==> config.mk <==
export PLATFORM = asap7
export DESIGN_NAME = alu_writeback_stage
export DESIGN_NICKNAME = d
export VERILOG_FILES = /design/src/rtl/alu_writeback_stage.sv
export SDC_FILE = /design/constraint.sdc
export NUM_CORES = 1
export LEC_CHECK = 0
export BUFFER_PORTS_ARGS = -buffer_cell BUFx2_ASAP7_75t_R
export CAP_MARGIN = 10
export CORE_AREA = 1.2 1.2 7.6 9.1
export CORNER = TC
export DETAILED_ROUTE_END_ITERATION = 8
export DIE_AREA = 0 0 8.8 10.3
export GPL_ROUTABILITY_DRIVEN = 0
export GPL_TIMING_DRIVEN = 0
export PLACE_DENSITY = 0.74
export SLEW_MARGIN = 5
export SYNTH_ARGS = -nofsm -noshare
export SYNTH_HDL_FRONTEND = slang
export SYNTH_SLANG_ARGS = --single-unit
==> constraint.sdc <==
# times in ps, capacitances in fF
create_clock -name i_Clk -period 260 [get_ports i_Clk]
set_input_delay 13 -clock i_Clk [delete_from_list [all_inputs] [get_ports i_Clk]]
set_output_delay 13 -clock i_Clk [all_outputs]
set_load 1 [all_outputs]
==> src/rtl/alu_writeback_stage.sv <==
// ---------------------------------------------------------------------------
// alu_writeback_stage
//
// Downstream stage of the 8-bit ALU. Each accepted ALU transaction may commit
// its flags into the architectural flag register (depending on the opcode)
// and may queue a register-file writeback. Queued writebacks drain to the
// register-file write port under a write/acknowledge handshake, so ALU issue
// is decoupled from register-file write availability.
//
// o_Ready, o_WrEn, o_WrAddr, o_WrData and o_Count depend only on registered
// state. There is no combinational path from any input to any output.
// ---------------------------------------------------------------------------
module alu_writeback_stage #(
    parameter int FIFO_DEPTH = 2,   // power of two, 2..8
    parameter int REG_ADDR_W = 3
) (
    input  logic                        i_Clk,
    input  logic                        i_Reset_n,

    // ALU result side
    input  logic                        i_Valid,
    output logic                        o_Ready,
    input  logic [3:0]                  i_ALUOp,
    input  logic [7:0]                  i_Result,
    input  logic                        i_Z,
    input  logic                        i_S,
    input  logic                        i_C,
    input  logic                        i_OF,
    input  logic                        i_WrBack,
    input  logic [REG_ADDR_W-1:0]       i_DestAddr,
    input  logic                        i_FlagClr,

    // Register-file write port
    output logic                        o_WrEn,
    output logic [REG_ADDR_W-1:0]       o_WrAddr,
    output logic [7:0]                  o_WrData,
    input  logic                        i_WrAck,

    // Architectural flags and queue occupancy
    output logic                        o_FlagZ,
    output logic                        o_FlagS,
    output logic                        o_FlagC,
    output logic                        o_FlagOF,
    output logic [$clog2(FIFO_DEPTH):0] o_Count
);

    // -----------------------------------------------------------------------
    // Local parameters
    // -----------------------------------------------------------------------
    localparam int PTR_W = $clog2(FIFO_DEPTH);
    localparam int CNT_W = PTR_W + 1;

    localparam logic [CNT_W-1:0] FULL_COUNT = CNT_W'(FIFO_DEPTH);

    // ALU opcode encoding shared with the ALU. Only ADD and ZER produce
    // trustworthy flags; every other code leaves stale flags on the ALU
    // outputs and must not be committed.
    localparam logic [3:0] ALUOP_ADD = 4'h0;
    localparam logic [3:0] ALUOP_ZER = 4'h1;
    localparam logic [3:0] ALUOP_PD1 = 4'h2;
    localparam logic [3:0] ALUOP_PD2 = 4'h3;

    // -----------------------------------------------------------------------
    // State
    // -----------------------------------------------------------------------
    logic [PTR_W-1:0]       head_ptr;
    logic [PTR_W-1:0]       tail_ptr;
    logic [CNT_W-1:0]       count;

    logic [REG_ADDR_W-1:0]  addr_mem [FIFO_DEPTH];
    logic [7:0]             data_mem [FIFO_DEPTH];

    logic                   flag_z;
    logic                   flag_s;
    logic                   flag_c;
    logic                   flag_of;

    // -----------------------------------------------------------------------
    // Handshake decode
    // -----------------------------------------------------------------------
    logic full;
    logic empty;
    logic accept;
    logic push;
    logic pop;

    assign full   = (count == FULL_COUNT);
    assign empty  = (count == '0);

    // Ready comes from the registered count only, so a same-cycle i_WrAck
    // on a full queue does not open the input side.
    assign o_Ready = !full;
    assign accept  = i_Valid && !full;
    assign push    = accept && i_WrBack;
    assign pop     = !empty && i_WrAck;

    // -----------------------------------------------------------------------
    // Queue storage: write the tail entry on every push
    // -----------------------------------------------------------------------
    // NOTE: the storage is reset so that the head view and any debug read of
    // the array are deterministic after reset; the cost is a reset on every
    // storage flop, acceptable at these depths.
    always_ff @(posedge i_Clk or negedge i_Reset_n) begin
        if (!i_Reset_n) begin
            for (int i = 0; i < FIFO_DEPTH; i++) begin
                addr_mem[i] <= '0;
                data_mem[i] <= '0;
            end
        end else if (push) begin
            addr_mem[tail_ptr] <= i_DestAddr;
            data_mem[tail_ptr] <= i_Result;
        end
    end

    // -----------------------------------------------------------------------
    // Pointers and occupancy: advance on push/pop, wrap modulo FIFO_DEPTH
    // -----------------------------------------------------------------------
    // NOTE: sequential state is always assigned with <= so every flop samples
    // the pre-edge values of its neighbours regardless of statement order.
    always_ff @(posedge i_Clk or negedge i_Reset_n) begin
        if (!i_Reset_n) begin
            head_ptr <= '0;
            tail_ptr <= '0;
            count    <= '0;
        end else begin
            // FIFO_DEPTH is a power of two, so natural pointer overflow is
            // exactly the modulo wrap.
            if (push) begin
                tail_ptr <= tail_ptr + 1'b1;
            end
            if (pop) begin
                head_ptr <= head_ptr + 1'b1;
            end

            // push is impossible when full and pop is impossible when empty,
            // so count stays within 0..FIFO_DEPTH.
            unique case ({push, pop})
                2'b10:   count <= count + 1'b1;
                2'b01:   count <= count - 1'b1;
                default: count <= count;
            endcase
        end
    end

    // -----------------------------------------------------------------------
    // Flag register: clear wins, otherwise commit by opcode on accept
    // -----------------------------------------------------------------------
    always_ff @(posedge i_Clk or negedge i_Reset_n) begin
        if (!i_Reset_n) begin
            flag_z  <= 1'b0;
            flag_s  <= 1'b0;
            flag_c  <= 1'b0;
            flag_of <= 1'b0;
        end else if (i_FlagClr) begin
            flag_z  <= 1'b0;
            flag_s  <= 1'b0;
            flag_c  <= 1'b0;
            flag_of <= 1'b0;
        end else if (accept) begin
            case (i_ALUOp)
                ALUOP_ADD: begin
                    flag_z  <= i_Z;
                    flag_s  <= i_S;
                    flag_c  <= i_C;
                    flag_of <= i_OF;
                end
                ALUOP_ZER: begin
                    flag_z  <= i_Z;
                end
                ALUOP_PD1,
                ALUOP_PD2: begin
                    // Pass-through ops carry stale flags: hold.
                end
                default: begin
                    // Unknown ops never touch the flags.
                end
            endcase
        end
    end

    // -----------------------------------------------------------------------
    // Head view: present the oldest entry, forced to zero when empty
    // -----------------------------------------------------------------------
    // NOTE: every output of this block gets a default first, so no path
    // leaves a signal unassigned and no latch is inferred.
    always_comb begin
        o_WrEn   = 1'b0;
        o_WrAddr = '0;
        o_WrData = '0;
        if (!empty) begin
            o_WrEn   = 1'b1;
            o_WrAddr = addr_mem[head_ptr];
            o_WrData = data_mem[head_ptr];
        end
    end

    // -----------------------------------------------------------------------
    // Remaining outputs
    // -----------------------------------------------------------------------
    assign o_Count  = count;
    assign o_FlagZ  = flag_z;
    assign o_FlagS  = flag_s;
    assign o_FlagC  = flag_c;
    assign o_FlagOF = flag_of;

endmodule
==> asap7_excerpts/config.mk <==
# Excerpt of asap7/config.mk
# The design's config.mk overrides what is set with ?=.
export DONT_USE_CELLS          = *x1p*_ASAP7* *xp*_ASAP7*
export DONT_USE_CELLS          += SDF* ICG*
export MIN_ROUTING_LAYER       ?= M2
export MIN_CLK_ROUTING_LAYER   ?= M4
export MAX_ROUTING_LAYER       ?= M7
==> asap7_excerpts/tech.lef <==
# Excerpt of asap7/lef/asap7_tech_1x_201209.lef
LAYER M1
  TYPE ROUTING ;
  DIRECTION VERTICAL ;
  PITCH 0.036 ;
  WIDTH 0.018 ;
END M1
LAYER M2
  TYPE ROUTING ;
  DIRECTION HORIZONTAL ;
  WIDTH 0.018 ;
  PITCH 0.045 0.036 ;
END M2
LAYER M3
  TYPE ROUTING ;
  DIRECTION VERTICAL ;
  PITCH 0.036 ;
  WIDTH 0.018 ;
END M3
LAYER M4
  TYPE ROUTING ;
  DIRECTION HORIZONTAL ;
  PITCH 0.048 ;
  WIDTH 0.024 ;
END M4
LAYER M5
  TYPE ROUTING ;
  DIRECTION VERTICAL ;
  PITCH 0.048 ;
  WIDTH 0.024 ;
END M5
LAYER M6
  TYPE ROUTING ;
  DIRECTION HORIZONTAL ;
  PITCH 0.064 ;
  WIDTH 0.032 ;
END M6
LAYER M7
  TYPE ROUTING ;
  DIRECTION VERTICAL ;
  PITCH 0.064 ;
  WIDTH 0.032 ;
  TYPE ROUTING ;
  DIRECTION VERTICAL ;
END M7
# Excerpt of asap7/lef/asap7sc7p5t_28_R_1x_220121a.lef
SITE asap7sc7p5t
  CLASS CORE ;
  SIZE 0.054 BY 0.270 ;
END asap7sc7p5t
==> asap7_excerpts/setRC.tcl <==
# Excerpt of asap7/setRC.tcl
# kohm/um and fF/um, for estimates until the routed wires are extracted.
set_layer_rc -layer M2 -resistance 4.62311E-02 -capacitance 1.84542E-01
set_layer_rc -layer M3 -resistance 3.63251E-02 -capacitance 1.53955E-01
set_layer_rc -layer M4 -resistance 2.03083E-02 -capacitance 1.89434E-01
set_layer_rc -layer M5 -resistance 1.93005E-02 -capacitance 1.71593E-01
set_layer_rc -layer M6 -resistance 1.18619E-02 -capacitance 1.76146E-01
set_layer_rc -layer M7 -resistance 1.25311E-02 -capacitance 1.47030E-01
set_wire_rc -signal -resistance 3.23151E-02 -capacitance 1.73323E-01
set_wire_rc -clock -resistance 5.13971E-02 -capacitance 1.44549E-01
==> asap7_excerpts/cells.lib <==
/* Parts of the Liberty data used for synthesis and timing (excerpt, values as in the source). It
   holds, for a selection of cell families, the type with the most total area after synthesis of run
   1. Some cells of the worst setup path after synthesis of run 1 are included. Some of that path's
   arcs have their delay table, with only the index points near the path's slews and loads. The
   other tables are samples, cut to their first index points. Units and nominal conditions, the same
   in each file, are given once. Other cells, attributes and tables are omitted. */
/* asap7/lib/NLDM/asap7sc7p5t_AO_RVT_TT_nldm_211120.lib.gz */
library (asap7sc7p5t_AO_RVT_TT_nldm_211120) {
  delay_model : table_lookup;
  capacitive_load_unit (1,ff);
  leakage_power_unit : "1pW";
  time_unit : "1ps";
  voltage_unit : "1V";
  input_threshold_pct_fall : 50;
  input_threshold_pct_rise : 50;
  nom_temperature : 25;
  nom_voltage : 0.7;
  output_threshold_pct_fall : 50;
  output_threshold_pct_rise : 50;
  slew_lower_threshold_pct_fall : 10;
  slew_lower_threshold_pct_rise : 10;
  slew_upper_threshold_pct_fall : 90;
  slew_upper_threshold_pct_rise : 90;
  operating_conditions (PVT_0P7V_25C) {
    process : 1;
    temperature : 25;
    voltage : 0.7;
  }
  lu_table_template (delay_template_7x7_x1) {
    variable_1 : input_net_transition;
    variable_2 : total_output_net_capacitance;
  }
  cell (AO211x2_ASAP7_75t_R) {
    area : 0.23328;
    pin (Y) {
      direction : output;
      function : "(A1 * A2) + (B) + (C)";
      timing () {
        related_pin : "A1";
        timing_sense : positive_unate;
        timing_type : combinational;
        cell_rise (delay_template_7x7_x1) {
          index_1 ("20, 40");
          index_2 ("2.88, 5.76, 11.52");
          values ( \
            "35.4667, 42.0946, 54.1228", \
            "41.8982, 48.5333, 60.5586" \
          );
        }
      }
    }
    pin (A1) {
      direction : input;
      capacitance : 0.904652;
      rise_capacitance : 0.889725;
      fall_capacitance : 0.904652;
    }
    pin (A2) {
      direction : input;
      capacitance : 0.85239;
      rise_capacitance : 0.844793;
      fall_capacitance : 0.85239;
    }
    pin (B) {
      direction : input;
      capacitance : 0.820134;
      rise_capacitance : 0.806436;
      fall_capacitance : 0.820134;
    }
    pin (C) {
      direction : input;
      capacitance : 0.859869;
      rise_capacitance : 0.859869;
      fall_capacitance : 0.858046;
    }
  }
  cell (AO21x2_ASAP7_75t_R) {
    area : 0.10206;
    leakage_power () {
      value : 173.034;
    }
    pin (Y) {
      direction : output;
      function : "(A1 * A2) + (B)";
    }
    pin (A1) {
      direction : input;
      capacitance : 0.556339;
      rise_capacitance : 0.556339;
      fall_capacitance : 0.548766;
    }
    pin (A2) {
      direction : input;
      capacitance : 0.5718;
      rise_capacitance : 0.5718;
      fall_capacitance : 0.571398;
    }
    pin (B) {
      direction : input;
      capacitance : 0.572446;
      rise_capacitance : 0.565206;
      fall_capacitance : 0.572446;
    }
  }
}
/* asap7/lib/NLDM/asap7sc7p5t_INVBUF_RVT_TT_nldm_220122.lib.gz */
library (asap7sc7p5t_INVBUF_RVT_TT_nldm_211120) {
  lu_table_template (delay_template_7x7_x1) {
    variable_1 : input_net_transition;
    variable_2 : total_output_net_capacitance;
  }
  cell (BUFx3_ASAP7_75t_R) {
    area : 0.08748;
    pin (Y) {
      direction : output;
      function : "A";
      timing () {
        related_pin : "A";
        timing_sense : positive_unate;
        timing_type : combinational;
        cell_rise (delay_template_7x7_x1) {
          index_1 ("20, 40");
          index_2 ("2.88, 5.76, 11.52, 23.04");
          values ( \
            "22.7706, 26.961, 34.7612, 50.1283", \
            "28.069, 32.3295, 40.228, 55.5787" \
          );
        }
      }
    }
    pin (A) {
      direction : input;
      capacitance : 0.62959;
      rise_capacitance : 0.62959;
      fall_capacitance : 0.629566;
    }
  }
  cell (INVx3_ASAP7_75t_R) {
    area : 0.0729;
    pin (Y) {
      direction : output;
      function : "!A";
      timing () {
        related_pin : "A";
        timing_sense : negative_unate;
        timing_type : combinational;
        cell_rise (delay_template_7x7_x1) {
          index_1 ("40, 80");
          index_2 ("2.88, 5.76, 11.52");
          values ( \
            "17.0825, 23.2044, 32.3012", \
            "23.0968, 31.5099, 44.1466" \
          );
        }
      }
    }
    pin (A) {
      direction : input;
      capacitance : 1.76686;
      rise_capacitance : 1.76574;
      fall_capacitance : 1.76686;
    }
  }
}
/* asap7/lib/NLDM/asap7sc7p5t_OA_RVT_TT_nldm_211120.lib.gz */
library (asap7sc7p5t_OA_RVT_TT_nldm_211120) {
  lu_table_template (delay_template_7x7_x1) {
    variable_1 : input_net_transition;
    variable_2 : total_output_net_capacitance;
  }
  cell (OA211x2_ASAP7_75t_R) {
    area : 0.11664;
    leakage_power () {
      value : 158.446;
    }
    pin (Y) {
      direction : output;
      function : "(A1 * B * C) + (A2 * B * C)";
    }
    pin (A1) {
      direction : input;
      capacitance : 0.488092;
      rise_capacitance : 0.483123;
      fall_capacitance : 0.488092;
    }
    pin (A2) {
      direction : input;
      capacitance : 0.516908;
      rise_capacitance : 0.516651;
      fall_capacitance : 0.516908;
    }
    pin (B) {
      direction : input;
      capacitance : 0.393812;
      rise_capacitance : 0.393812;
      fall_capacitance : 0.387549;
    }
    pin (C) {
      direction : input;
      capacitance : 0.404454;
      rise_capacitance : 0.404454;
      fall_capacitance : 0.395856;
    }
  }
  cell (OA21x2_ASAP7_75t_R) {
    area : 0.10206;
    pin (Y) {
      direction : output;
      function : "(A1 * B) + (A2 * B)";
      timing () {
        related_pin : "A2";
        timing_sense : positive_unate;
        timing_type : combinational;
        cell_rise (delay_template_7x7_x1) {
          index_1 ("10, 20, 40");
          index_2 ("1.44, 2.88");
          values ( \
            "21.9589, 25.6327", \
            "25.0815, 28.7889", \
            "30.4579, 34.2161" \
          );
        }
      }
    }
    pin (A1) {
      direction : input;
      capacitance : 0.554684;
      rise_capacitance : 0.547145;
      fall_capacitance : 0.554684;
    }
    pin (A2) {
      direction : input;
      capacitance : 0.584891;
      rise_capacitance : 0.583924;
      fall_capacitance : 0.584891;
    }
    pin (B) {
      direction : input;
      capacitance : 0.572654;
      rise_capacitance : 0.572654;
      fall_capacitance : 0.565111;
    }
  }
}
/* asap7/lib/NLDM/asap7sc7p5t_SEQ_RVT_TT_nldm_220123.lib */
library (asap7sc7p5t_SEQ_RVT_TT_nldm_220123) {
  lu_table_template (delay_template_7x7) {
    variable_1 : input_net_transition;
    variable_2 : total_output_net_capacitance;
  }
  power_lut_template (passive_power_template_7x1) {
    variable_1 : input_transition_time;
  }
  cell (DFFASRHQNx1_ASAP7_75t_R) {
    area : 0.37908;
    leakage_power () {
      value : 288.555;
    }
    pin (QN) {
      direction : output;
      function : "IQN";
      timing () {
        related_pin : "CLK";
        timing_sense : non_unate;
        timing_type : rising_edge;
        cell_fall (delay_template_7x7) {
          index_1 ("5, 10");
          index_2 ("2.88, 5.76");
          values ( \
            "67.2161, 80.6453", \
            "68.9454, 82.3745" \
          );
        }
      }
    }
    pin (CLK) {
      direction : input;
      capacitance : 0.462899;
      rise_capacitance : 0.462899;
      fall_capacitance : 0.461096;
      internal_power () {
        when : "(!D * !RESETN * !SETN * !QN)";
        rise_power (passive_power_template_7x1) {
          index_1 ("5, 10");
          values ( \
            "0.267014, 0.264108" \
          );
        }
      }
    }
    pin (D) {
      direction : input;
      capacitance : 0.561679;
      rise_capacitance : 0.561679;
      fall_capacitance : 0.558755;
    }
    pin (RESETN) {
      direction : input;
      capacitance : 0.73979;
      rise_capacitance : 0.73979;
      fall_capacitance : 0.737324;
    }
    pin (SETN) {
      direction : input;
      capacitance : 1.07945;
      rise_capacitance : 1.07724;
      fall_capacitance : 1.07945;
    }
    ff (IQN,IQNN) {
      clear : "!SETN";
      clocked_on : "CLK";
      next_state : "!D";
      preset : "!RESETN";
    }
  }
}
/* asap7/lib/NLDM/asap7sc7p5t_SIMPLE_RVT_TT_nldm_211120.lib.gz */
library (asap7sc7p5t_SIMPLE_RVT_TT_nldm_211120) {
  cell (NAND2x1_ASAP7_75t_R) {
    area : 0.08748;
    leakage_power () {
      value : 91.2355;
    }
    pin (Y) {
      direction : output;
      function : "(!A) + (!B)";
    }
    pin (A) {
      direction : input;
      capacitance : 0.990183;
      rise_capacitance : 0.990183;
      fall_capacitance : 0.953971;
    }
    pin (B) {
      direction : input;
      capacitance : 0.990331;
      rise_capacitance : 0.988843;
      fall_capacitance : 0.990331;
    }
  }
  cell (NOR2x1_ASAP7_75t_R) {
    area : 0.08748;
    leakage_power () {
      value : 82.0628;
    }
    pin (Y) {
      direction : output;
      function : "(!A * !B)";
    }
    pin (A) {
      direction : input;
      capacitance : 1.00136;
      rise_capacitance : 0.963743;
      fall_capacitance : 1.00136;
    }
    pin (B) {
      direction : input;
      capacitance : 1.01718;
      rise_capacitance : 1.01718;
      fall_capacitance : 1.01471;
    }
  }
}
-- Use of the excerpt's cells after synthesis of run 1
- instances and area (library cell ; number ; area of all instances (sq um)):
    DFFASRHQNx1 ; 30 ; 11.372
    NAND2x1 ; 28 ; 2.449
    OA211x2 ; 13 ; 1.516
    OA21x2 ; 14 ; 1.429
    NOR2x1 ; 15 ; 1.312
    AO21x2 ; 9 ; 0.919
    AO211x2 ; 2 ; 0.467
    BUFx3 ; 1 ; 0.087
    INVx3 ; 1 ; 0.073
    other types (16) ; 47 ; 4.053
    total ; 160 ; 23.678

-- Worst setup path after synthesis of run 1, arc by arc
No wires, ideal clock.
- kind: register -> register
- launch clock arrival: 0.0 ps
- arc by arc (library cell ; arc ; edge in and out ; input transition (ps) ; load capacitance (fF) ; arc delay (ps) ; arrival at the output (ps)):
    DFFASRHQNx1 ; CLK->QN ; rise->fall ; 0.0 ; 3.80 ; 69.8 ; 69.8
    INVx3 ; A->Y ; fall->rise ; 44.0 ; 6.79 ; 25.7 ; 95.5
    AO211x2 ; A1->Y ; rise->rise ; 30.2 ; 3.14 ; 39.4 ; 134.8
    BUFx3 ; A->Y ; rise->rise ; 20.5 ; 9.48 ; 32.2 ; 167.0
    OA21x2 ; A2->Y ; rise->rise ; 31.8 ; 0.56 ; 26.0 ; 193.0
- data arrival time: 193.0 ps
- required time: 241.2 ps
- path slack: 48.2 ps

==> results of run 1 <==
-- power breakdown --
group | internal [mW] | total (mW) | switching, mW | leakage [nW]
clock | 0.0521 | 0.0985 | 0.0465 | 0.955
combinational | 0.188 | 0.316 | 0.128 | 18.0
sequential | 0.211 | 0.259 | 0.0475 | 5.23
total | 0.451 | 0.673 | 0.222 | 24.2
-- layer usage --
layer | wire [µm] | track usage (%) | vias to the layer above | share of wire, %
M5 | 18 | 2.653 | 0 | 3.8
M7 | 0 | 0 | - | 0
M2 | 165 | 13.00 | 978 | 34
M1 | - | - | 728 | -
M4 | 50 | 3.487 | 20 | 10
M6 | 0 | 0 | 0 | 0
M3 | 244 | 13.85 | 91 | 51
-- state kept, by name, indices dropped and copies added (netlist names) --
name,flops
data_mem,16
addr_mem,6
head_ptr,1
o_FlagOF,1
o_FlagC,1
o_Count,2
o_FlagZ,1
tail_ptr,1
o_FlagS,1
-- timing repair --
action	in CTS	in global routing
cloned	1	0
endpoints found under the hold margin	58	2
setup buffers	0	5
endpoints found under the setup margin	9	9
hold buffers	32	2
pin swaps	0	1
resized for setup	4	1
-- worst reg2reg max path, delay by kind of cell (launching register included) --
family,cells,stage delay (ps)
flops,1,85
buf+inv,2,48
compound gates,2,72
simple gates,1,39
-- logic make-up (layout without fill, tap and decap cells) --
kind of cell           Yosys count  count (layout)  share of synthesized area, %
buffers and inverters           29             120                         9.175
XOR/XNOR                         2               2                         1.355
AO/OA/AOI/OAI                   45              45                         21.61
AND/OR/NAND/NOR                 53              53                         19.64
flip-flops                      30              30                         48.03
other                            1              30                        0.1847
-- per-stage QoR --
stage | hold WS, ps | instances
3_3_place_gp | 39.51 | 288
5_1_grt | 0.2875 | 336
6_report | 1.553 | 336
2_1_floorplan | -8.163 | 189
3_5_place_dp | 39.89 | 288
4_1_cts | 1.023 | 329
-- cell type report --
| class | instances | area, µm² | share of cell area (%) |
|---|---|---|---|
| Sequential cell | 30 | 11.37 | 33.80 |
| Multi-Input combinational cell | 100 | 10.15 | 30.16 |
| Timing Repair Buffer | 83 | 6.197 | 18.41 |
| Tap cell | 56 | 1.633 | 4.853 |
| Tie cell | 30 | 1.312 | 3.899 |
| Buffer | 9 | 1.196 | 3.553 |
| Inverter | 20 | 0.9769 | 2.903 |
| Clock buffer | 8 | 0.8165 | 2.426 |
-- cells in the mapped netlist, drive strengths merged --
cell       count  share of area (%)
AND2           5                1.8
AND3           2               0.74
AO21          13                5.4
AO211          2                2.0
AO221          1               0.62
AO32           1               0.49
AOI211         1               0.74
BUF            9                5.0
DFFASRHQN     30                 48
INV           20                4.1
NAND2         28                 10
NOR2          15                5.5
OA21          14                6.0
OA211         13                6.4
OR3            2               0.74
OR4            1               0.43
TIEHI          1               0.18
XNOR2          1               0.68
XOR2           1               0.68
-- worst max-delay path by stage --
stage,startpoint,to,cells after the start
floorplan,o_Count[1],data_mem[7],4
global placement,o_Count[1],addr_mem[1],4
CTS,head_ptr,o_WrData[4],4
global route,o_Count[1],o_WrAddr[2],4
finish,o_Count[1],o_WrAddr[2],4
detailed placement,o_Count[1],addr_mem[1],4
==> results by stage, run 1 <==
STA:
- Across all setup checks in the final design, the least slack found is 8.007 ps.
- The final period utilization is 96.92%.
- Setup violations remaining at the end of the flow were counted as 0.
- Setup repair after global routing left no endpoint under its margin.
- The total count of hold-check failures in the final report is 0.
- The post-layout minimum cycle time is 252.0 ps.
- Derived from the worst setup path, the maximum achievable clock frequency is 3968 MHz.
- At the pin with the least slew margin, the transition time is 128.7 ps.
- The number of max-slew violations in the final report came to 0.
- On the final layout, the worst clock skew is 4.119 ps.
- Summed over all failing endpoints, the final setup total negative slack is 0 ps.
- Measured against its own limit, the worst slew margin works out to 59.78%.

Power and ir drop:
- The analysis attributes to cell leakage a power of 24.17 nW.
- The total power consumption of the routed design is 672.9 µW.
- The highest ir drop seen on vdd is 0.004068 V.
- For this design the ratio of total power to cell area is 20,000 nW/µm².

GRT:
- The via count of the first global-routing pass was 1,785.
- The overall fraction of global-route tracks in use is 6.755%.
- The total global routing overflow is 0.
- The largest net degree at the start of global routing is 31.
- The first-pass GRT wire length is 784 µm.

Routing:
- The number of nets with antenna violations after detailed routing is 0.
- The vias after detailed routing is 1,817.
- The iteration-0 DRC count of the detailed router is 35.
- The final layout contains routed wiring with a total length of 479 µm.
- Dividing the detail-routed wire length by the instance count gives 1.426 µm.
- The DRC violation count after routing is 0.
- In the routed layout, each cell is associated on average with a via count of 5.408.
- The detailed-routing iteration count for the pre-antenna-repair pass is 3.

Worst setup path:
- The buffers plus inverters on the worst setup path is 2.
- For the worst setup path, the data arrival time is 239 ps.
- The kind of start point of the critical path is a register.
- The maximum fanout count along the critical path is 5.
- For the worst setup path, the data required time is 247 ps.
- The slowest stage of the critical path is the DFFASRHQNx1_ASAP7_75t_R cell.
- The endpoint kind of the worst setup timing path is an output port.
- The setup slack on the worst flop-to-flop path is 14 ps.
- The top cell family by delay on the critical path is flip-flops.
- In this run the critical register-to-register path is launched from o_Count[1].
- The critical path is of the register to output port type.
- The length in cells of the worst reg-to-reg path is 5.
- The worst flop-to-flop path endpoint is o_FlagS.
- The stage delay of the slowest cell on the critical path is 84 ps.
- The signal on the critical path passes through NAND2x2, BUFx3, OA211x2, BUFx2.

Clock tree:
- The clock insertion delay at the later pin of the skew report is 50 ps.
- The clock tree synthesis step divided the H-tree into 2 levels.
- In this run the deepest clock path goes through 2 buffers.
- The CTS clock-pin slew for the worst setup and hold paths is 29 ps.
- The TritonCTS clock tree is built.
- In this run the clock root is driven by a BUFx2_ASAP7_75t_R.
- The number of buffers inserted during clock tree synthesis is 5.
- The TritonCTS sink count is 30.

Die:
- The starting utilization of the core area is 49.57%.
- The number of ports placed on the die boundary is 44.
- The core region is 47.76 µm².
- The horizontal die dimension is 8.800 µm.
- The die height is 10.30 µm.
- The die covers 90.64 µm².
- The row count is 28.

Place:
- The post-detailed-placement cell area is 29.71 µm².
- Timing analysis after detailed placement gives a worst setup slack of 31.17 ps.
- The estimated wirelength of the detail-placed design is 320.7 µm.
- In this run the tool buffered the top-level ports with 43 buffer cells.

Yosys:
- The average size of a mapped cell is 0.1480 µm².
- The instance count of the mapped netlist is 160.
- The sequential cell area fraction in the yosys report is 48.03%.
- The netlist uses 25 different library cells.
- Synthesis inferred 30 register bits.
- For this run, the number of Yosys warnings is 1.
- Summing every instance area after synthesis gives 23.68 µm².

Cells and area:
- The share of cells above drive strength 1 is 52.86%.
- The most common cell after layout, fill and taps aside is BUFx2_ASAP7_75t_R.
- The area growth from synthesis to layout is 42.12%.
- The final standard cell utilization of the core is 70.45%.
- The repair_antennas step left the layout with diodes totalling 0.
- The filler cell count in the final layout is 263.
- The library cells used most frequently in the layout, excluding fill and tap cells, are BUFx2_ASAP7_75t_R, DFFASRHQNx1_ASAP7_75t_R, TIEHIx1_ASAP7_75t_R.
- At the end of the flow, the number of nets in the layout was 304.
- Summing all non-filler instances in the final layout gives an area of 33.65 µm².

Run:
- The tool flagged a number of max-cap violations equal to 0.

Worst hold path:
- The worst-case hold path end point is o_FlagC.
- The class of the tightest hold or removal check is primary input to register.
- The cell count of the worst hold path is 4.
- The startpoint identified for the worst hold timing path is i_FlagClr.

Run status:
- The flow ran to the end, and the final reports show no timing, DRC or antenna violations.
Note: power is estimated with default switching activity, not from simulation.
==> run 2, diff against run 1 <==
--- a/config.mk
+++ b/config.mk
@@ -7,10 +7,10 @@
 export LEC_CHECK = 0
 export BUFFER_PORTS_ARGS = -buffer_cell BUFx2_ASAP7_75t_R
 export CAP_MARGIN = 10
-export CORE_AREA = 1.2 1.2 7.6 9.1
+export CORE_AREA = 1 1 7.4 8.9
 export CORNER = TC
 export DETAILED_ROUTE_END_ITERATION = 8
-export DIE_AREA = 0 0 8.8 10.3
+export DIE_AREA = 0 0 8.4 9.9
 export GPL_ROUTABILITY_DRIVEN = 0
 export GPL_TIMING_DRIVEN = 0
 export PLACE_DENSITY = 0.74
==> run 2 against run 1 <==
Net effect: sequential power is essentially flat; critical path depth is the same; die area fell by 8.3%; hold slack about the same; cell count unchanged; clock power down 2%; core utilization shrank 0.51 points; clock skew is 0.31 ps higher; via count increased by 0.77%; critical path type unchanged.
==> results by stage, run 2 (synthesis gave the netlist of run 1 again) <==
Power and ir drop:
- The switching power was 220.6 µW (-0.50%).
- The part of the total power dissipated in sequential elements is 38.6% (about the same).
- The internal power of the cells is 451.6 µW (about the same).
- The static leakage is 24.34 nW (+0.71%).
- The portion of total power attributed to the clock network was 14.4% (-0.2 points).
- The highest ir drop seen on vdd is 0.003632 V (-11%).
- The logic gate share of total power is 47.0% (about the same).
- The power density over the cells is 19,950 nW/µm² (-0.23%).
- The net switching share of the total power is 32.81% (-0.13 points).

Cells and area:
- The share of cells above drive strength 1 came to 52.86% (unchanged).
- The most common cell after layout, fill and taps aside is BUFx2_ASAP7_75t_R.
- The area growth from synthesis to layout is 42.30%.
- Ranked by flip-flop count, first place goes to data_mem.
- Leaving out fill and tap cells, the most frequent cells in the layout are BUFx2_ASAP7_75t_R, DFFASRHQNx1_ASAP7_75t_R, TIEHIx1_ASAP7_75t_R.
- The final net count is 305 (+0.33%).
- The antenna diode instance count is 0 (unchanged).
- The count of placed standard cells in the final layout, fillers left out is 336 (unchanged).
- The number of flip-flops in the largest register is 16 (unchanged).

Routing:
- The number of nets with antenna violations after detailed routing is 0 (unchanged).
- The total wire length was 475 µm (-0.84%).
- The length of routed M4 wiring was 45 µm (-10%).
- The vias after detailed routing is 1,831 (+0.77%).
- The per-cell via count in the routed design is 5.449 (+0.77%).
- The M2 routed wirelength after detailed routing is 171 µm (+3.6%).
- The detailed-route wire length per cell was 1.414 µm (-0.84%).
- The DRC violation count after routing is 0 (unchanged).
- The detailed-routing iteration count for the pre-antenna-repair pass is 3 (unchanged).
- The M3 wirelength from detailed routing came to 239 µm (-2.0%).
- The iteration-0 DRC count of the detailed router is 12 (-66%).

Die:
- The starting utilization of the core area is 49.15% (-0.42 points).
- The number of ports placed on the die boundary is 44 (unchanged).
- The full die area was 83.16 µm² (-8.3%).
- The die height is 9.900 µm (-3.9%).
- The core region area came to 48.17 µm² (+0.85%).
- The row count came to 28 (unchanged).
- The horizontal die dimension is 8.400 µm (-4.5%).

STA:
- The number of max-slew violations in the final report is 0 (unchanged).
- The final clock skew is 4.429 ps (+0.3101 ps).
- The transition at the pin with the smallest max-transition slack came to 128.9 ps (+0.1586 ps).
- The post-layout minimum cycle time came to 252.1 ps (+0.1419 ps).
- The highest attainable clock frequency was 3966 MHz (about the same).
- The tightest slew margin relative to the limit came to 59.73% (about the same).
- The final setup violation count was 0 (unchanged).
- The total count of hold-check failures in the final report is 0 (unchanged).
- Setup repair after global routing left no endpoint under its margin.
- The final period utilization is 96.97% (about the same).
- The final-layout setup total negative slack is 0 ps (unchanged).

Worst hold path:
- The worst-case hold path end point is o_Count[0].
- The cell count of the worst hold path was 3 (-1).
- The class of the tightest hold or removal check is primary input to register.
- The startpoint of the lowest-slack hold path is i_WrBack.

Clock tree:
- The largest buffer count on any clock path is 2 (unchanged).
- The clock insertion delay at the later pin of the skew report came to 49 ps (about the same).
- TritonCTS built the clock tree.
- The TritonCTS sink count is 30 (unchanged).
- The number of buffers inserted during clock tree synthesis is 5 (unchanged).
- The root buffer cell is BUFx2_ASAP7_75t_R.
- The CTS clock-pin slew for the worst setup and hold paths is 28 ps (about the same).
- The depth of the CTS H-tree is 2 (unchanged).

Worst setup path:
- The worst path arrival time is 239 ps (about the same).
- The worst setup path is captured at an output port.
- The buffers plus inverters on the worst setup path was 2 (unchanged).
- The stage delay of the slowest cell on the critical path is 76 ps (-8 ps).
- The start of the worst register-to-register path is o_Count[0].
- The critical path goes through BUFx3, NAND2x1, OA211x2, BUFx2.
- The kind of start point of the critical path is a register.
- The length in cells of the worst reg-to-reg path is 6 (+1).
- The endpoint required time on the critical path is 247 ps (about the same).
- The setup slack on the worst flop-to-flop path is 14 ps (about the same).
- The endpoint identified for the worst register-to-register timing path is o_FlagS.
- The maximum fanout count along the critical path is 10 (+5).
- By startpoint and endpoint, the worst setup path is classified as register to output port.
- The kind of cell with the highest combined delay along the critical path is flip-flops.
- The library cell contributing the largest single delay on the critical path is DFFASRHQNx1_ASAP7_75t_R.

GRT:
- The total global routing overflow is 0 (unchanged).
- The via count of the first global-routing pass came to 1,706 (-4.4%).
- The first-pass GRT wire length is 756 µm (-3.6%).
- The overall fraction of global-route tracks in use came to 7.271% (+0.52 points).
- The largest net degree at the start of global routing is 31 (unchanged).

Place:
- The number of input and output port buffers inserted is 43 (unchanged).
- The estimated wirelength of the detail-placed design is 316.2 µm (-1.4%).
- The number of instances in the placed design came to 288 (unchanged).

Run status:
- The run finished with clean final reports.

Run:
- The number of max-cap violations is 0 (unchanged).
## run 2: changes by cell type in the layout (fill, tap and decap cells not counted)
cell,previous run,this run
BUFx10_ASAP7_75t_R,1,2
BUFx2_ASAP7_75t_R,85,84
BUFx3_ASAP7_75t_R,8,9
BUFx8_ASAP7_75t_R,1,0
## run 2: per-layer routing
layer / share of wire, % / GRT usage [%]
M6: 0 / 0
M7: 0 / 0
M5: 3.8 / 2.866
M4: 9.5 / 3.781
M2: 36 / 15.41
M3: 50 / 13.89
## run 2: area by class of cell
| type | count | area, µm² |
|---|---|---|
| Fill cell | 264 | 14.48 |
| Sequential cell | 30 | 11.37 |
| Multi-Input combinational cell | 100 | 10.15 |
| Timing Repair Buffer | 84 | 6.284 |
| Tap cell | 56 | 1.633 |
| Tie cell | 30 | 1.312 |
| Buffer | 9 | 1.196 |
| Inverter | 20 | 0.9769 |
| Clock buffer | 7 | 0.7727 |
## run 2: tightest hold or removal path, cell delays in order
cell and delay [ps]:
BUFx2_ASAP7_75t_R 18, AND3x1_ASAP7_75t_R 17, AO221x1_ASAP7_75t_R 21
## run 2: stage by stage
| stage | area, µm² | hold WS (ps) | power [mW] | utilization, % | worst slack, ps |
|---|---|---|---|---|---|
| floorplan | 24.95 | -8.163 | 0.4866 | - | 48.20 |
| global placement | 29.71 | 39.51 | 0.5517 | 61.68 | 30.51 |
| detailed placement | 29.71 | 39.99 | 0.5535 | 61.68 | 29.47 |
| CTS | 32.85 | 0.04924 | 0.6604 | 68.19 | 1.447 |
| global route | 33.69 | 0.4610 | 0.6955 | 69.95 | 0.1366 |
| finish | 33.69 | 1.570 | 0.6722 | 69.95 | 7.865 |
## run 2: how the worst max path moves through the flow
stage                     depth (start not counted)  slack, ps          end  startpoint
after floorplan                                   4         48  data_mem[7]  o_Count[1]
after global placement                            4         31  data_mem[5]  o_Count[1]
after detailed placement                          4         29  data_mem[6]  o_Count[1]
after CTS                                         4          1  o_WrData[2]    head_ptr
after global routing                              4        0.1  o_WrData[7]    head_ptr
final                                             4          8  o_WrData[7]    head_ptr
## run 2: what timing repair did
action,CTS,global route
hold buffers,30,4
gates resized for setup,4,1
setup buffers,0,6
cloned,1,0
setup endpoints to repair,9,9
hold endpoints to repair,58,5
## run 2: power by group through the flow
| stage | clock (mW) | sequential (mW) | combinational, mW |
|---|---|---|---|
| finish | 0.0970 | 0.260 | 0.316 |
| global route | 0.101 | 0.263 | 0.331 |
| floorplan | 0 | 0.260 | 0.227 |
| detailed placement | 0 | 0.265 | 0.289 |
| global placement | 0 | 0.265 | 0.287 |
| CTS | 0.0975 | 0.261 | 0.302 |
==> run 3, diff against run 2 <==
--- a/config.mk
+++ b/config.mk
@@ -12,7 +12,6 @@
 export DETAILED_ROUTE_END_ITERATION = 8
 export DIE_AREA = 0 0 8.4 9.9
 export GPL_ROUTABILITY_DRIVEN = 0
-export GPL_TIMING_DRIVEN = 0
 export PLACE_DENSITY = 0.74
 export SLEW_MARGIN = 5
 export SYNTH_ARGS = -nofsm -noshare
==> run 3 against run 2 <==
Net effect: core utilization fell by 2.6 points; sequential cell count did not move; routed wire length down 7.4%; combinational power shrank 9.5%; cell count shrank 2.4%; setup slack gained 4.4 ps; via count down 3.0%; register-to-register slack got worse by 2 ps; hold slack improved by 0.72 ps.
==> results by stage, run 3 (synthesis gave the netlist of run 1 again) <==
Die:
- The horizontal die dimension was 8.400 µm (unchanged).
- The full die area is 83.16 µm² (unchanged).
- The number of ports placed on the die boundary is 44 (unchanged).
- The core region area was 48.17 µm² (unchanged).
- The die height is 9.900 µm (unchanged).
- The starting utilization of the core area was 49.15% (unchanged).
- The row count came to 28 (unchanged).

Clock tree:
- The TritonCTS clock tree is built.
- The CTS clock-pin slew for the worst setup and hold paths is 28 ps (about the same).
- The cell sitting at the root of the clock tree is a BUFx2_ASAP7_75t_R.
- The largest buffer count on any clock path is 2 (unchanged).
- The TritonCTS sink count came to 30 (unchanged).
- The depth of the CTS H-tree was 2 (unchanged).
- The clock insertion delay at the later pin of the skew report is 49 ps (about the same).
- The number of buffers inserted during clock tree synthesis is 5 (unchanged).

STA:
- The transition at the pin with the smallest max-transition slack is 134.3 ps (+5.447 ps).
- The final period utilization is 95.29% (-1.7 points).
- The final-layout setup total negative slack was 0 ps (unchanged).
- The worst hold margin is 2.288 ps (+0.7184 ps).
- The post-layout minimum cycle time was 247.8 ps (-4.384 ps).
- The total count of hold-check failures in the final report is 0 (unchanged).
- The final setup violation count is 0 (unchanged).
- The tightest slew margin relative to the limit was 58.03% (-1.7 points).
- The final clock skew is 4.311 ps (-0.1181 ps).
- The highest attainable clock frequency is 4036 MHz (+1.8%).
- Setup repair after global routing left no endpoint under its margin.
- The number of max-slew violations in the final report is 0 (unchanged).

Power and ir drop:
- The highest ir drop seen on vdd is 0.003791 V (+4.4%).
- The power density over the cells is 19,790 nW/µm² (-0.78%).
- The logic gate share of total power came to 44.6% (-2.4 points).
- The net switching share of the total power is 33.21% (+0.40 points).
- The part of the total power dissipated in sequential elements came to 40.2% (+1.6 points).
- The internal power of the cells was 428.9 µW (-5.0%).
- The portion of total power attributed to the clock network is 15.2% (+0.8 points).
- The total power consumption of the routed design came to 642.1 µW (-4.5%).
- The static leakage was 21.84 nW (-10%).
- The switching power is 213.2 µW (-3.3%).

GRT:
- The via count of the first global-routing pass is 1,647 (-3.5%).
- The first-pass GRT wire length is 707 µm (-6.5%).
- The largest net degree at the start of global routing is 31 (unchanged).
- The total global routing overflow is 0 (unchanged).
- The overall fraction of global-route tracks in use came to 6.759% (-0.51 points).

Cells and area:
- The final net count is 296 (-3.0%).
- In the layout the commonest cells are BUFx2_ASAP7_75t_R, DFFASRHQNx1_ASAP7_75t_R, TIEHIx1_ASAP7_75t_R.
- Ranked by flip-flop count, first place goes to data_mem.
- From synthesis to final layout, the design area changed by 37.01%.
- The antenna diode instance count is 0 (unchanged).
- The number of flip-flops in the largest register is 16 (unchanged).
- The share of cells above drive strength 1 is 51.47% (-1.4 points).
- The total area of sequential cells came to 11.37 µm² (unchanged).
- The footprint of the multi-input gates came to 10.15 µm² (unchanged).
- The most common cell after layout, fill and taps aside is BUFx2_ASAP7_75t_R.
- The filler cell count in the final layout is 287 (+8.7%).
- The count of placed standard cells in the final layout, fillers left out is 328 (-2.4%).

Worst setup path:
- The endpoint required time on the critical path is 293 ps (+46 ps).
- The worst setup path is launched from a register.
- The start point of the critical path is o_Count[1].
- The kind of critical path is register to register.
- The endpoint kind of the worst setup timing path is a register.
- The start of the worst register-to-register path is o_Count[1].
- The worst path arrival time is 281 ps (+42 ps).
- The maximum fanout count along the critical path is 22 (+12).

Routing:
- The detailed-routing iteration count for the pre-antenna-repair pass is 2 (-1).
- The DRC violation count after routing was 0 (unchanged).
- The number of nets with antenna violations after detailed routing is 0 (unchanged).
- The detailed-route wire length per cell is 1.341 µm (-5.1%).
- The per-cell via count in the routed design was 5.415 (-0.64%).
- The iteration-0 DRC count of the detailed router came to 47 (+35).
- The total wire length is 440 µm (-7.4%).
- The vias after detailed routing was 1,776 (-3.0%).

Run status:
- The flow ran to the end, and the final reports show no timing, DRC or antenna violations.

Place:
- The estimated wirelength of the detail-placed design came to 295.3 µm (-6.6%).
- The number of input and output port buffers inserted is 43 (unchanged).
- The number of instances in the placed design is 282 (-2.1%).

Worst hold path:
- The startpoint identified for the worst hold timing path is i_Valid.
- The class of the tightest hold or removal check is primary input to register.

Run:
- The number of max-cap violations came to 0 (unchanged).
## run 3: cell types whose count changed in the layout (fill, tap and decap cells not counted)
cell,delta
BUFx12_ASAP7_75t_R,-1
BUFx2_ASAP7_75t_R,+2
BUFx3_ASAP7_75t_R,-5
BUFx6f_ASAP7_75t_R,-3
BUFx12f_ASAP7_75t_R,-1
BUFx8_ASAP7_75t_R,+1
BUFx10_ASAP7_75t_R,-1
## run 3: power groups by stage
stage	clock network (mW)	logic (mW)	registers (mW)
final	0.0974	0.286	0.258
after global placement	0	0.270	0.265
after CTS	0.0983	0.286	0.259
after floorplan	0	0.227	0.260
after detailed placement	0	0.273	0.265
after global routing	0.103	0.300	0.262
## run 3: layout make-up
cell class              count  share of cell area [%]
clock buffers               8                   2.517
inverters                  20                   3.011
multi-input cells         100                   31.28
flip-flops and latches     30                   35.06
well taps                  56                   5.034
tie cells                  30                   4.045
repair buffers             84                   19.06
## run 3: worst paths after layout
| path | to | slack [ps] | cells after the start |
|---|---|---|---|
| setup reg to reg | data_mem[6] | 12 | 3 |
| hold reg to reg | data_mem[3] | 70 | 2 |
| hold / removal | o_Count[0] | 2 | 3 |
| max in group asynchronous | addr_mem[3] | 216 | 3 |
| min in group asynchronous | data_mem[12] | 9 | 3 |
| setup / recovery | data_mem[6] | 12 | 3 |
## run 3: critical path, stage by stage, from the launching register on
cell                     delay, ps
DFFASRHQNx1_ASAP7_75t_R         84
INVx3_ASAP7_75t_R               29
AO211x2_ASAP7_75t_R             74
OA21x2_ASAP7_75t_R              38
## run 3: per-stage QoR
step	setup slack, ps	utilization [%]	instance area [µm²]
floorplan	48.20	-	24.95
global placement	18.96	59.75	28.78
detailed placement	18.82	59.75	28.78
CTS	12.59	65.98	31.78
global route	5.907	67.34	32.44
finish	12.25	67.34	32.44
## run 3: metal layers
layer | vias up | wire length [µm] | GRT usage [%]
M1 | 712 | - | -
M2 | 952 | 162 | 14.00
M3 | 90 | 211 | 12.83
M4 | 22 | 45 | 3.832
M5 | 0 | 20 | 2.815
M6 | 0 | 0 | 0
M7 | - | 0 | 0
## run 3: repair_timing
item,in CTS,in global routing
endpoints found under the hold margin,58,12
setup buffers,1,0
endpoints found under the setup margin,12,0
hold buffers,28,9
gates resized for setup,1,0
